File: config.mk
export PLATFORM = asap7
export DESIGN_NAME = place_piece_rmw_flat
export DESIGN_NICKNAME = d
export VERILOG_FILES = /design/src/rtl/reversi_pkg.sv /design/src/rtl/place_piece_rmw_if.sv /design/src/rtl/reversi_cell_merge.sv /design/src/rtl/place_piece_rmw.sv /design/src/flat_wrapper.sv
export SDC_FILE = /design/constraint.sdc
export NUM_CORES = 1
export LEC_CHECK = 0
export ABC_CLOCK_PERIOD_IN_PS = 340
export BUFFER_PORTS_ARGS = -buffer_cell BUFx2_ASAP7_75t_R
export CORE_ASPECT_RATIO = 0.7
export CORE_MARGIN = 1
export CORE_UTILIZATION = 30
export CORNER = TC
export CTS_BUF_LIST = BUFx8_ASAP7_75t_R
export DETAILED_ROUTE_END_ITERATION = 10
export GPL_ROUTABILITY_DRIVEN = 0
export GPL_TIMING_DRIVEN = 0
export HOLD_SLACK_MARGIN = 6.0
export PLACE_DENSITY = 0.64
export SYNTH_ARGS = -nofsm -noshare
export SYNTH_HDL_FRONTEND = slang
export SYNTH_HIERARCHICAL = 1
export SYNTH_MINIMUM_KEEP_SIZE = 0
export SYNTH_SLANG_ARGS = --single-unit
File: constraint.sdc
# times in ps, capacitances in fF
create_clock -name clk -period 340 [get_ports clk]
set_input_delay 68 -clock clk [delete_from_list [all_inputs] [get_ports clk]]
set_output_delay 68 -clock clk [all_outputs]
set_load 2 [all_outputs]
File: src/rtl/reversi_pkg.sv
// Shared cell encodings, error codes, FSM states and sizing helpers for the piece placer.
package reversi_pkg;

  localparam logic [1:0] CELL_EMPTY = 2'b00;
  localparam logic [1:0] CELL_WHITE = 2'b10;
  localparam logic [1:0] CELL_BLACK = 2'b11;

  localparam logic [1:0] ERR_NONE     = 2'd0;
  localparam logic [1:0] ERR_RANGE    = 2'd1;
  localparam logic [1:0] ERR_OCCUPIED = 2'd2;

  typedef enum logic [1:0] {
    ST_IDLE   = 2'd0,
    ST_WAIT   = 2'd1,
    ST_WRITE  = 2'd2,
    ST_FINISH = 2'd3
  } state_t;

  // Word address width; never below 1 bit so tiny boards still get a real port.
  function automatic int addr_width(input int w, input int h, input int cpw);
    int words;
    words = (w * h + cpw - 1) / cpw;
    return (words <= 2) ? 1 : $clog2(words);
  endfunction

  function automatic logic [1:0] piece_code(input logic black);
    return black ? CELL_BLACK : CELL_WHITE;
  endfunction

endpackage

File: src/rtl/place_piece_rmw_if.sv
// Request/status handshake plus board RAM port of the piece placer.
interface place_piece_rmw_if #(
  parameter int XW     = 3,
  parameter int YW     = 3,
  parameter int DATA_W = 4,
  parameter int AW     = 5
);
  logic              place_req;
  logic [XW-1:0]     x;
  logic [YW-1:0]     y;
  logic              player_black;
  logic [DATA_W-1:0] q;
  logic              wren;
  logic [AW-1:0]     address;
  logic [DATA_W-1:0] data;
  logic              busy;
  logic              place_done;
  logic              place_err;
  logic [1:0]        err_code;

  modport master (
    output place_req, x, y, player_black, q,
    input  wren, address, data, busy, place_done, place_err, err_code
  );

  modport slave (
    input  place_req, x, y, player_black, q,
    output wren, address, data, busy, place_done, place_err, err_code
  );
endinterface

File: src/rtl/reversi_cell_merge.sv
// Replaces one 2-bit slot of a packed board word with a piece code and reports the old slot value.
module reversi_cell_merge #(
  parameter int CELLS_PER_WORD = 2,
  parameter int DATA_W         = 2 * CELLS_PER_WORD,
  parameter int SLW            = (CELLS_PER_WORD > 1) ? $clog2(CELLS_PER_WORD) : 1
) (
  input  logic [DATA_W-1:0] word,
  input  logic [SLW-1:0]    slot,
  input  logic [1:0]        piece,
  output logic [DATA_W-1:0] merged,
  output logic [1:0]        old
);
  import reversi_pkg::*;

  always_comb begin
    merged = word;
    old    = CELL_EMPTY;
    for (int s = 0; s < CELLS_PER_WORD; s++) begin
      if (slot == SLW'(s)) begin
        merged[2*s +: 2] = piece;
        old              = word[2*s +: 2];
      end
    end
  end

endmodule

File: src/rtl/place_piece_rmw.sv
// Bounds-checked read-modify-write of one board cell with configurable RAM read latency.
// Optional occupied-cell rejection is enabled by defining REVERSI_OCCUPIED_CHECK_EN.
module place_piece_rmw
  import reversi_pkg::*;
#(
  parameter int BOARD_W        = 8,
  parameter int BOARD_H        = 8,
  parameter int CELLS_PER_WORD = 2,
  parameter int RD_LATENCY     = 1
) (
  input  logic             clk,
  input  logic             resetn,
  place_piece_rmw_if.slave bus
);

  localparam int XW     = $clog2(BOARD_W);
  localparam int YW     = $clog2(BOARD_H);
  localparam int DATA_W = 2 * CELLS_PER_WORD;
  localparam int AW     = addr_width(BOARD_W, BOARD_H, CELLS_PER_WORD);
  localparam int SW     = $clog2(CELLS_PER_WORD);
  localparam int SLW    = (CELLS_PER_WORD > 1) ? SW : 1;
  localparam int IW     = $clog2(BOARD_W * BOARD_H) + 1;

  localparam logic [XW:0] X_LIM = (XW + 1)'(BOARD_W);
  localparam logic [YW:0] Y_LIM = (YW + 1)'(BOARD_H);

  state_t            state_q, state_d;
  logic [2:0]        cnt_q, cnt_d;
  logic [SLW-1:0]    slot_q, slot_d;
  logic              black_q, black_d;
  logic [AW-1:0]     addr_q, addr_d;
  logic [DATA_W-1:0] data_q, data_d;
  logic [1:0]        err_q, err_d;

  logic [IW-1:0]     idx;
  logic [AW-1:0]     word_addr;
  logic [SLW-1:0]    slot_sel;
  logic              out_of_range;
  logic [DATA_W-1:0] merged;
  logic [1:0]        old_cell;

  always_comb begin
    idx          = IW'(bus.y) * IW'(BOARD_W) + IW'(bus.x);
    word_addr    = AW'(idx >> SW);
    slot_sel     = SLW'(idx & IW'(CELLS_PER_WORD - 1));
    out_of_range = ({1'b0, bus.x} >= X_LIM) || ({1'b0, bus.y} >= Y_LIM);
  end

  // q is merged combinationally so the write word is ready on the sampling edge.
  reversi_cell_merge #(
    .CELLS_PER_WORD(CELLS_PER_WORD)
  ) u_merge (
    .word  (bus.q),
    .slot  (slot_q),
    .piece (piece_code(black_q)),
    .merged(merged),
    .old   (old_cell)
  );

`ifndef REVERSI_OCCUPIED_CHECK_EN
  logic unused_old;
  assign unused_old = ^old_cell;
`endif

  always_ff @(posedge clk) begin
    if (resetn) begin
      state_q <= ST_IDLE;
      cnt_q   <= '0;
      slot_q  <= '0;
      black_q <= 1'b0;
      addr_q  <= '0;
      data_q  <= '0;
      err_q   <= ERR_NONE;
    end else begin
      state_q <= state_d;
      cnt_q   <= cnt_d;
      slot_q  <= slot_d;
      black_q <= black_d;
      addr_q  <= addr_d;
      data_q  <= data_d;
      err_q   <= err_d;
    end
  end

  always_comb begin
    state_d = state_q;
    cnt_d   = cnt_q;
    slot_d  = slot_q;
    black_d = black_q;
    addr_d  = addr_q;
    data_d  = data_q;
    err_d   = err_q;
    unique case (state_q)
      ST_IDLE: begin
        if (bus.place_req) begin
          black_d = bus.player_black;
          if (out_of_range) begin
            err_d   = ERR_RANGE;
            state_d = ST_FINISH;
          end else begin
            err_d   = ERR_NONE;
            addr_d  = word_addr;
            slot_d  = slot_sel;
            cnt_d   = 3'(RD_LATENCY);
            state_d = ST_WAIT;
          end
        end
      end
      ST_WAIT: begin
        cnt_d = cnt_q - 3'd1;
        if (cnt_q == 3'd1) begin
`ifdef REVERSI_OCCUPIED_CHECK_EN
          if (old_cell != CELL_EMPTY) begin
            err_d   = ERR_OCCUPIED;
            state_d = ST_FINISH;
          end else begin
            data_d  = merged;
            state_d = ST_WRITE;
          end
`else
          data_d  = merged;
          state_d = ST_WRITE;
`endif
        end
      end
      ST_WRITE:  state_d = ST_FINISH;
      ST_FINISH: state_d = ST_IDLE;
      default:   state_d = ST_IDLE;
    endcase
  end

  // Outputs decode straight from state so a reset edge drops them all at once.
  always_comb begin
    bus.wren       = (state_q == ST_WRITE);
    bus.busy       = (state_q == ST_WAIT) || (state_q == ST_WRITE);
    bus.place_done = (state_q == ST_FINISH);
    bus.place_err  = (state_q == ST_FINISH) && (err_q != ERR_NONE);
    bus.err_code   = err_q;
    bus.address    = addr_q;
    bus.data       = data_q;
  end

endmodule

File: src/flat_wrapper.sv
// flat-port wrapper written by rule: the top's interface ports become plain ports
module place_piece_rmw_flat import reversi_pkg::*;
#(
  parameter int BOARD_W        = 8,
  parameter int BOARD_H        = 8,
  parameter int CELLS_PER_WORD = 2,
  parameter int RD_LATENCY     = 1
)
  (clk, resetn, bus_place_req, bus_x, bus_y, bus_player_black, bus_q, bus_wren, bus_address, bus_data, bus_busy, bus_place_done, bus_place_err, bus_err_code);
  place_piece_rmw_if #(.XW(3), .YW(3), .DATA_W(4), .AW(5)) bus_i ();
  input  logic clk;
  input  logic resetn;
  input wire logic [$bits(bus_i.place_req)-1:0] bus_place_req;
  input wire logic [$bits(bus_i.x)-1:0] bus_x;
  input wire logic [$bits(bus_i.y)-1:0] bus_y;
  input wire logic [$bits(bus_i.player_black)-1:0] bus_player_black;
  input wire logic [$bits(bus_i.q)-1:0] bus_q;
  output wire logic [$bits(bus_i.wren)-1:0] bus_wren;
  output wire logic [$bits(bus_i.address)-1:0] bus_address;
  output wire logic [$bits(bus_i.data)-1:0] bus_data;
  output wire logic [$bits(bus_i.busy)-1:0] bus_busy;
  output wire logic [$bits(bus_i.place_done)-1:0] bus_place_done;
  output wire logic [$bits(bus_i.place_err)-1:0] bus_place_err;
  output wire logic [$bits(bus_i.err_code)-1:0] bus_err_code;
  assign bus_i.place_req = bus_place_req;
  assign bus_i.x = bus_x;
  assign bus_i.y = bus_y;
  assign bus_i.player_black = bus_player_black;
  assign bus_i.q = bus_q;
  assign bus_wren = bus_i.wren;
  assign bus_address = bus_i.address;
  assign bus_data = bus_i.data;
  assign bus_busy = bus_i.busy;
  assign bus_place_done = bus_i.place_done;
  assign bus_place_err = bus_i.place_err;
  assign bus_err_code = bus_i.err_code;
  place_piece_rmw #(.BOARD_W(BOARD_W), .BOARD_H(BOARD_H), .CELLS_PER_WORD(CELLS_PER_WORD), .RD_LATENCY(RD_LATENCY)) u_core (.clk(clk), .resetn(resetn), .bus(bus_i));
endmodule
# Word-level counts from Yosys, hierarchy flattened
# Index checks and enable logic that the tools add are counted.
[totals] register_bits=16 input_bits=14 elab_cells=29
[op_classes] n_addsub=2 n_eq_ne=6 mux=8 n_reduce_logical=7
[ops] cell="$mux W2" n=4
[ops] cell="$pmux W2 S4" n=1
[ops] cell="$reduce_and A2 Y1" n=4
[ops] cell="$add A6 B3 Y6" n=1
[ops] cell="$pmux W3 S2" n=1
[ops] cell="$eq A2 B2 Y1 const B" n=2
[ops] cell="$eq A3 B1 Y1 const B" n=1
[ops] cell="$mux W3" n=1
[ops] cell="$sub A3 B1 Y3 const B" n=1
[ops] cell="$eq A2 B1 Y1 const B" n=1
[ops] cell="$logic_not A2 Y1" n=1
[ops] cell="$ne A2 B1 Y1 const B" n=1
[ops] cell="$ne A2 B2 Y1 const B" n=1
[ops] cell="$reduce_bool A2 Y1" n=1
[ops] cell="$logic_or A1 B1 Y1" n=1
[ops] cell="$mux W1" n=1

# Depth between registers and ports, before layout
# Gate-level depths: netlist of run 1.
[depth] depth_word=3 depth_mapped=7

# Cells and area by module
# Netlist of run 1, hierarchy kept.
[modules_own_cells] mod="place_piece_rmw" instances=1 cells_per_inst=85 area_each_um2=10.789 seq_area_each_um2=4.666
[modules_own_cells] mod="reversi_cell_merge" instances=1 cells_per_inst=13 area_each_um2=1.196 seq_area_each_um2=0.000

# Worst setup path before layout of run 1
# No wires, ideal clock.
[synth_path] path_type="register -> register" start="register u_core.state_q[1]" end="register u_core.addr_q[2], in the netlist u_core/bus.address[2]" setup_ps=20.1 t_arrival_ps=195.7 t_required_ps=319.9 path_slack_ps=124.2 path_stages_with_launch=7 cell_sequence="DFFHQNx1 INVx2 OR3x1 BUFx6f BUFx12f NAND2x1 OA211x2"
[synth_between] elab_chain_cells=2
[synth_rtl] item="start: declaration" line="place_piece_rmw.sv:27" text="state_t state_q, state_d;"
[synth_rtl] item="start signal: assignment" line="place_piece_rmw.sv:75" text="state_q <= state_d;"
[synth_rtl] item="$logic_not A2 Y1" line="place_piece_rmw.sv:93" text="unique case (state_q)"
[synth_rtl] item="$reduce_and A2 Y1 (no line)"
[synth_rtl] item="end signal: assignment" line="place_piece_rmw.sv:79" text="addr_q <= addr_d;"
[synth_rtl] item="end: declaration" line="place_piece_rmw.sv:31" text="logic [AW-1:0] addr_q, addr_d;"
# Every way passes these cells.
# A chain may end at the register's enable or synchronous reset.

# Worst setup path after layout of run 1
[layout_path] start="register u_core.state_q[1]" end="output port bus_wren"
[layout_between] elab_chain_cells=1
[layout_rtl] item="$eq A2 B2 Y1" line="place_piece_rmw.sv:134" text="bus.wren = (state_q == ST_WRITE);"
[layout_rtl] item="end: declaration" line="flat_wrapper.sv:18" text="output wire logic [$bits(bus_i.wren)-1:0] bus_wren;"
# Every way passes these cells.

==> results of run 1 <==
worst max-delay path by stage:
stage / startpoint / to / depth (start not counted) / slack (ps)
after floorplan: u_core/state_q[1]$_SDFFE_PP0P_ / u_core/bus.address[2]$_SDFFE_PP0P_ / 6 / 124
after global placement: u_core/state_q[1]$_SDFFE_PP0P_ / u_core/bus.address[3]$_SDFFE_PP0P_ / 6 / 112
after detailed placement: u_core/state_q[1]$_SDFFE_PP0P_ / u_core/bus.address[2]$_SDFFE_PP0P_ / 6 / 112
after CTS: u_core/state_q[1]$_SDFFE_PP0P_ / bus_wren / 3 / 84
after global routing: u_core/state_q[1]$_SDFFE_PP0P_ / bus_wren / 3 / 79
final: u_core/state_q[1]$_SDFFE_PP0P_ / bus_wren / 3 / 85
worst reg2reg max path, delay by kind of cell (launching register included):
family | cells | stage delay [ps]
flops | 1 | 73
compound gates | 1 | 28
simple gates | 2 | 46
buf+inv | 3 | 69
power groups by stage:
stage	registers [mW]	logic, mW	clock network, mW
6_report	0.0685	0.0417	0.0588
5_1_grt	0.0688	0.0439	0.0618
4_1_cts	0.0685	0.0419	0.0597
3_5_place_dp	0.0701	0.0417	0
3_3_place_gp	0.0700	0.0416	0
2_1_floorplan	0.0696	0.0328	0
metal layers:
| metal | wire length, um | global-route usage, % |
|---|---|---|
| M6 | 0 | 0 |
| M5 | 15 | 1.97 |
| M3 | 76 | 6.59 |
| M7 | 0 | 0 |
| M2 | 85 | 8.49 |
| M4 | 24 | 2.91 |
registers in the layout, indices dropped and copies added (netlist names):
register,flops
u_core/slot_q,1
u_core/cnt_q,3
u_core/state_q,2
u_core/bus.data,4
u_core/black_q,1
u_core/bus.address,5
area by class of cell:
cell class                      instances  area [um2]
Fill cell                             197        20.6
Multi-Input combinational cell         50        5.07
Sequential cell                        16        4.67
Timing Repair Buffer                   25        1.82
Tap cell                               36        1.05
Buffer                                  8       0.919
Inverter                               18       0.860
Clock buffer                            4       0.700
Tie cell                                5       0.219
per-stage QoR:
step | cell area (um2) | power (mW) | hold slack [ps] | worst slack [ps] | util, %
6_report | 15.3 | 0.169 | 41.0 | 85.3 | 42.6
3_3_place_gp | 14.6 | 0.112 | 82.2 | 112 | 40.6
2_1_floorplan | 11.7 | 0.102 | 65.2 | 124 | -
3_5_place_dp | 14.6 | 0.112 | 82.5 | 112 | 40.6
4_1_cts | 15.3 | 0.170 | 40.6 | 84.2 | 42.6
5_1_grt | 15.3 | 0.174 | 41.2 | 78.7 | 42.6
==> flow_summary.ini, run 1 <==
[cts]
clkLatencyLatePin_ps = 43
numCtsBuffers = 3
cts_setup_buffers = 0
cts_hold_buf = 0
path_clk_slew_ps = 13
tritoncts = done
cts_resized = 0
cts.sinks = 16
htreeDepth = 1
clockBufferDepth = 2
cts_root_buf = BUFx8

[timing]
fmax_mhz = 3930
worst_slew_pin_slew_ps = 57.9
setup_viol = 0
slew_headroom_pct = 81.9
rsz0062_at_grt = no
maxSlewViolCount = 0
hold_viol_final = 0
skew_ps = 1.03
period_share_pct = 74.9
fin_setup_tns_ps = 0
layout_min_cycle_time_ps = 255

[route]
antenna_left = 0
wirelength_um = 201
dr.pass1.iters = 2
wire_per_inst_um = 1.24
via_per_inst = 5.08
drtIter0Drc = 2
drc = 0
vias = 823

[floorplan]
initial_core_util_pct = 32.3
io_pins = 29
fp.dieW_um = 9.43
dieHeight_um = 7.20
die-area_um2 = 68.0
core_um2 = 36.0
fp-row-count = 18

[critical_path]
cp_slowest_cell = DFFHQNx1
arrival_ps = 187
worst-path-max-fanout = 6
timing.rr.end = u_core/bus.address[2]$_SDFFE_PP0P_
r2r_cells = 6
crit_buf_inv = 2
timing.rr.start = u_core/state_q[1]$_SDFFE_PP0P_
critical_path.cell_chain = INVx2 > AND2x2 > BUFx2
slowest_delay_ps = 73
critPathTopFamily = flip-flops
path_class = reg -> out
required_ps = 272
reg2reg_slack_ps = 115
worst_setup_path_end_kind = output port
cp-start-kind = register

[grt]
first_global_vias = 836
gr-usage-all-layers_pct = 4.01
grt_pass1_wl_um = 343
grt_max_degree = 11
grt-ovfl-total = 0

[pwr]
seq_power_share_pct = 40.5
p_leak_nw = 13.8
p_switching_mw = 0.0414
power_frac_comb_pct = 24.7
power_switching_share_pct = 24.5
intPower_mw = 0.128
power_per_cell_area_nw_per_um2 = 11000
pwr-share-clk_pct = 34.8
ir_worst_vdd_mv = 2.87

[yosys]
syn_area_per_cell_um2 = 0.123
synth_warnings = 34
netlist_instances = 94
netlist_area_um2 = 11.6

[cells_and_area]
n_antenna_cell = 0
final_layout_size_suffix_gt1_share_pct = 54.8
nNetsFinal = 141
final_cell_mix = 30 x BUFx2, 16 x DFFHQNx1, 15 x INVx1
final_common_cell = BUFx2
area_growth_pct = 31.9
stdcell_count = 162

[flow_run]
drv_cap = 0

[placement]
hpwlAfterDp_um = 157
dp_cells = 158
io_buffers = 25

[status]
status = finished clean

[min_path]
whs_path_depth = 2
hold_class = in -> reg
hold_start = resetn
min_to = u_core/state_q[1]$_SDFFE_PP0P_
Note: power is estimated with default switching activity, not from simulation.
==> run 2: changes to the inputs <==
ABC_CLOCK_PERIOD_IN_PS = 210   (was 340)
PLACE_DENSITY = 0.66   (was 0.64)
clock period = 210 ps   (was 340 ps; I/O delays follow)
==> flow_summary.ini, run 2 (same netlist as run 1, synthesis figures left out) <==
[timing]
layout_min_cycle_time_ps = 214
worst_slew_pin_slew_ps = 39.9
fmax_mhz = 4670
rsz0062_at_grt = yes
setup_viol = 4
period_share_pct = 102
fin_setup_tns_ps = -8.95
skew_ps = 1.07
hold_viol_final = 0
slew_headroom_pct = 87.5
maxSlewViolCount = 0
layout_setup_ws_ps = -4.17

[critical_path]
slowest_delay_ps = 52
path_class = reg -> out
worst-path-max-fanout = 7
timing.rr.end = u_core/bus.address[2]$_SDFFE_PP0P_
cp_slowest_cell = DFFHQNx1
timing.rr.start = u_core/state_q[0]$_SDFFE_PP0P_
path_common_cell = BUFx6f
critPathTopFamily = flip-flops
r2r_cells = 7
reg2reg_slack_ps = -0.5
cp-start-kind = register
critical_path.cell_chain = BUFx6f > XOR2x2 > BUFx6f
arrival_ps = 172
crit_buf_inv = 2
required_ps = 168
worst_setup_path_end_kind = output port

[pwr]
seq_power_share_pct = 38.3
p_leak_nw = 16.7
p_switching_mw = 0.0715
power_switching_share_pct = 24.6
ir_worst_vdd_mv = 4.06
intPower_mw = 0.219
pwr-share-clk_pct = 33.0
power.total_mw = 0.290
power_per_cell_area_nw_per_um2 = 17200
power_frac_comb_pct = 28.7

[cts]
htreeDepth = 1
clockBufferDepth = 2
cts_root_buf = BUFx8
cts.sinks = 16
clkLatencyLatePin_ps = 44
tritoncts = done
path_clk_slew_ps = 14
numCtsBuffers = 3

[cells_and_area]
post-route-util_pct = 46.9
nNetsFinal = 152
final_common_cell = BUFx2
largest_reg_flops = 5
final_cell_mix = 26 x BUFx2, 15 x INVx1, 15 x DFFHQNx1
final_layout_size_suffix_gt1_share_pct = 60.6
final_cell_area_um2 = 16.9
n_antenna_cell = 0
area_growth_pct = 45.2

[grt]
grt_pass1_wl_um = 347
grt-ovfl-total = 0
grt_max_degree = 11
gr-usage-all-layers_pct = 4.18
first_global_vias = 840

[route]
drtIter0Drc = 13
drc = 0
antenna_left = 0
via_per_inst = 4.94
dr.pass1.iters = 2
wirelength_um = 218
vias = 854
wire_per_inst_um = 1.26

[floorplan]
die-area_um2 = 68.0
fp-row-count = 18
fp.dieW_um = 9.43
initial_core_util_pct = 32.3
dieHeight_um = 7.20
io_pins = 29
core_um2 = 36.0

[placement]
hpwlAfterDp_um = 155
placed_area_um2 = 14.6
io_buffers = 25

[min_path]
min_to = u_core/state_q[1]$_SDFFE_PP0P_
hold_class = in -> reg
whs_path_depth = 2
hold_start = resetn

[status]
status = finished, violations left
failed_checks = negative setup slack

[flow_run]
drv_cap = 0
## run 2: layer usage
metal	vias up	wire (um)	track usage (%)
M1	378	-	-
M2	419	93	8.59
M3	44	86	7.07
M4	13	26	3.39
M5	0	12	1.70
M6	0	0	0
M7	-	0	0
## run 2: final cells by class
cell class / instances / area (um2)
plain buffers: 8 / 0.991
repair buffers: 36 / 3.15
well taps: 36 / 1.05
tie cells: 5 / 0.219
clock buffers: 4 / 0.700
inverters: 18 / 0.875
fillers: 207 / 19.1
multi-input cells: 50 / 5.19
flip-flops and latches: 16 / 4.68
## run 2: stage by stage
| stage | std cells | hold slack, ps | setup WS (ps) |
|---|---|---|---|
| CTS | 168 | 12.9 | -6.70 |
| global placement | 158 | 61.9 | -17.5 |
| floorplan | 97 | 39.2 | -5.83 |
| global route | 173 | 14.3 | -7.62 |
| finish | 173 | 12.4 | -4.17 |
| detailed placement | 158 | 62.3 | -18.8 |
## run 2: how the worst max path moves through the flow
stage,from,endpoint,cells past startpoint
final,u_core/state_q[0]$_SDFFE_PP0P_,bus_busy,3
after global routing,u_core/state_q[1]$_SDFFE_PP0P_,bus_busy,2
after CTS,u_core/state_q[1]$_SDFFE_PP0P_,bus_busy,2
after detailed placement,u_core/state_q[1]$_SDFFE_PP0P_,u_core/bus.address[3]$_SDFFE_PP0P_,6
after global placement,u_core/state_q[1]$_SDFFE_PP0P_,u_core/bus.address[2]$_SDFFE_PP0P_,6
after floorplan,u_core/state_q[1]$_SDFFE_PP0P_,u_core/bus.address[2]$_SDFFE_PP0P_,6
## run 2: power by group through the flow
stage                     Sequential (mW)  Combinational, mW  Clock, mW
after floorplan                     0.113             0.0533          0
final                               0.111             0.0833     0.0957
after global placement              0.113             0.0674          0
after CTS                           0.111             0.0758     0.0961
after global routing                0.112             0.0874     0.0995
after detailed placement            0.113             0.0678          0
## run 2: repair_timing
action / in CTS / in global routing
endpoints found under the setup margin: 13 / 12
setup buffers: 6 / 4
pin swaps: 2 / 6
cloned: 0 / 1
gates resized for setup: 7 / 5
hold buffers: 0 / 0
## run 2: worst reg2reg max path: cells and delay by family, from the launching register on
family | cells | stage delay (ps)
and+or+nand+nor | 2 | 43
DFF | 1 | 53
AOI/OAI and AO/OA | 1 | 27
buffers and inverters | 4 | 77
==> run 3: changes to the inputs <==
REMOVE_ABC_BUFFERS = 1   (was not set)
==> flow_summary.ini, run 3 (same netlist as run 1, synthesis figures left out) <==
[timing]
rsz0062_at_grt = yes
setup_viol = 17
layout_setup_ws_ps = -14.2
period_share_pct = 107
worst_slew_pin_slew_ps = 78.6
layout_min_cycle_time_ps = 224
slew_headroom_pct = 75.4
hold_viol_final = 0
hold-worst-slack_ps = 13.4
maxSlewViolCount = 0
fmax_mhz = 4460
skew_ps = 1.06

[placement]
placed_area_um2 = 13.7
hpwlAfterDp_um = 151
io_buffers = 25

[route]
drtIter0Drc = 7
vias = 835
wirelength_um = 203
via_per_inst = 5.22
dr.pass1.iters = 2
drc = 0
wire_per_inst_um = 1.27
antenna_left = 0

[critical_path]
timing.rr.end = u_core/cnt_q[2]$_SDFFE_PP0P_
cp-start-kind = register
timing.rr.start = u_core/state_q[1]$_SDFFE_PP0P_
cp-startpoint = u_core/state_q[1]$_SDFFE_PP0P_
required_ps = 242
worst-path-max-fanout = 6
arrival_ps = 256
reg2reg_slack_ps = -14
r2r_cells = 5
worst_setup_path_end_kind = register
critical_path.cell_chain = INVx2 > BUFx3 > OR4x1 > XOR2x2 > AND3x1
slowest_delay_ps = 71
cp_slowest_cell = DFFHQNx1
path_class = reg -> reg

[cts]
cts_root_buf = BUFx8
cts_hold_buf = 0
clockBufferDepth = 2
clkLatencyLatePin_ps = 43
cts.sinks = 16
tritoncts = done
htreeDepth = 1
path_clk_slew_ps = 13
numCtsBuffers = 3

[status]
status = finished, violations left
failed_checks = negative setup slack

[cells_and_area]
n_antenna_cell = 0
final_common_cell = BUFx2
final_cell_area_um2 = 15.1
nNetsFinal = 139
largest_reg_flops = 5
final_cell_mix = 22 x BUFx2, 15 x INVx1, 15 x DFFHQNx1
final_layout_size_suffix_gt1_share_pct = 55.6
area_growth_pct = 30.4

[floorplan]
dieHeight_um = 7.20
core_um2 = 36.0
io_pins = 29
die-area_um2 = 68.0
fp.dieW_um = 9.43
fp-row-count = 18
initial_core_util_pct = 32.3

[pwr]
ir_worst_vdd_mv = 4.12
p_leak_nw = 13.7
power_per_cell_area_nw_per_um2 = 18000

[min_path]
hold_start = resetn
whs_path_depth = 2
min_to = u_core/state_q[1]$_SDFFE_PP0P_
hold_class = in -> reg

[flow_run]
drv_cap = 0

[grt]
grt-ovfl-total = 0
first_global_vias = 802
grt_max_degree = 16
grt_pass1_wl_um = 326
gr-usage-all-layers_pct = 3.84
==> run 3: changes by cell type in the layout (fill, tap and decap cells not counted), sizes merged <==
cell,before,now
OR4,2,3
BUF,48,34
==> run 3: worst max-delay path, delay by kind of cell, from the launching register on <==
kind                      cells  cell delay, ps
xor gates and xnor gates      1              36
buffers and inverters         2              44
and+or+nand+nor               2              61
DFF                           1              71
==> run 3: routing by layer <==
| metal | GRT usage (%) | routed length [um] | part of all wire, % |
|---|---|---|---|
| M5 | 1.31 | 8 | 3.9 |
| M7 | 0 | 0 | 0 |
| M6 | 0 | 0 | 0 |
| M2 | 7.35 | 82 | 40 |
| M3 | 6.64 | 79 | 39 |
| M4 | 3.76 | 32 | 16 |
==> run 3: cell type report <==
type / count / area [um2]
Inverter: 18 / 0.860
Tap cell: 36 / 1.05
Tie cell: 5 / 0.219
Multi-Input combinational cell: 51 / 5.21
Sequential cell: 16 / 4.68
Fill cell: 179 / 20.8
Timing Repair Buffer: 30 / 2.42
Clock buffer: 4 / 0.700
==> run 3: repair_timing <==
action,CTS,global route
gates resized for setup,7,0
setup buffers,4,1
cloned,0,1
pin swaps,3,0
endpoints found under the setup margin,16,16
==> run 3: power breakdown <==
part | internal (mW) | total, mW | switching, mW
clock network | 0.0644 | 0.0947 | 0.0304
logic | 0.0368 | 0.0655 | 0.0287
registers | 0.104 | 0.112 | 0.00787
total | 0.205 | 0.272 | 0.0669
==> run 3: how the worst max path moves through the flow <==
stage | to | slack (ps)
detailed placement | u_core/bus.address[4]$_SDFFE_PP0P_ | -41
global route | u_core/cnt_q[2]$_SDFFE_PP0P_ | -21
finish | u_core/cnt_q[2]$_SDFFE_PP0P_ | -14
global placement | u_core/black_q$_SDFFE_PP0P_ | -36
floorplan | u_core/black_q$_SDFFE_PP0P_ | -21
CTS | u_core/cnt_q[2]$_SDFFE_PP0P_ | -12
==> run 3: per-stage QoR <==
stage	setup TNS, ps	power, mW	setup slack, ps	utilization, %	instances
detailed placement	-363	0.173	-41.2	38.1	150
finish	-177	0.272	-14.2	42.1	160
CTS	-82.9	0.272	-12.2	41.6	158
floorplan	-162	0.158	-21.2	-	89
global placement	-328	0.172	-36.2	38.1	150
global route	-263	0.280	-21.1	42.1	160
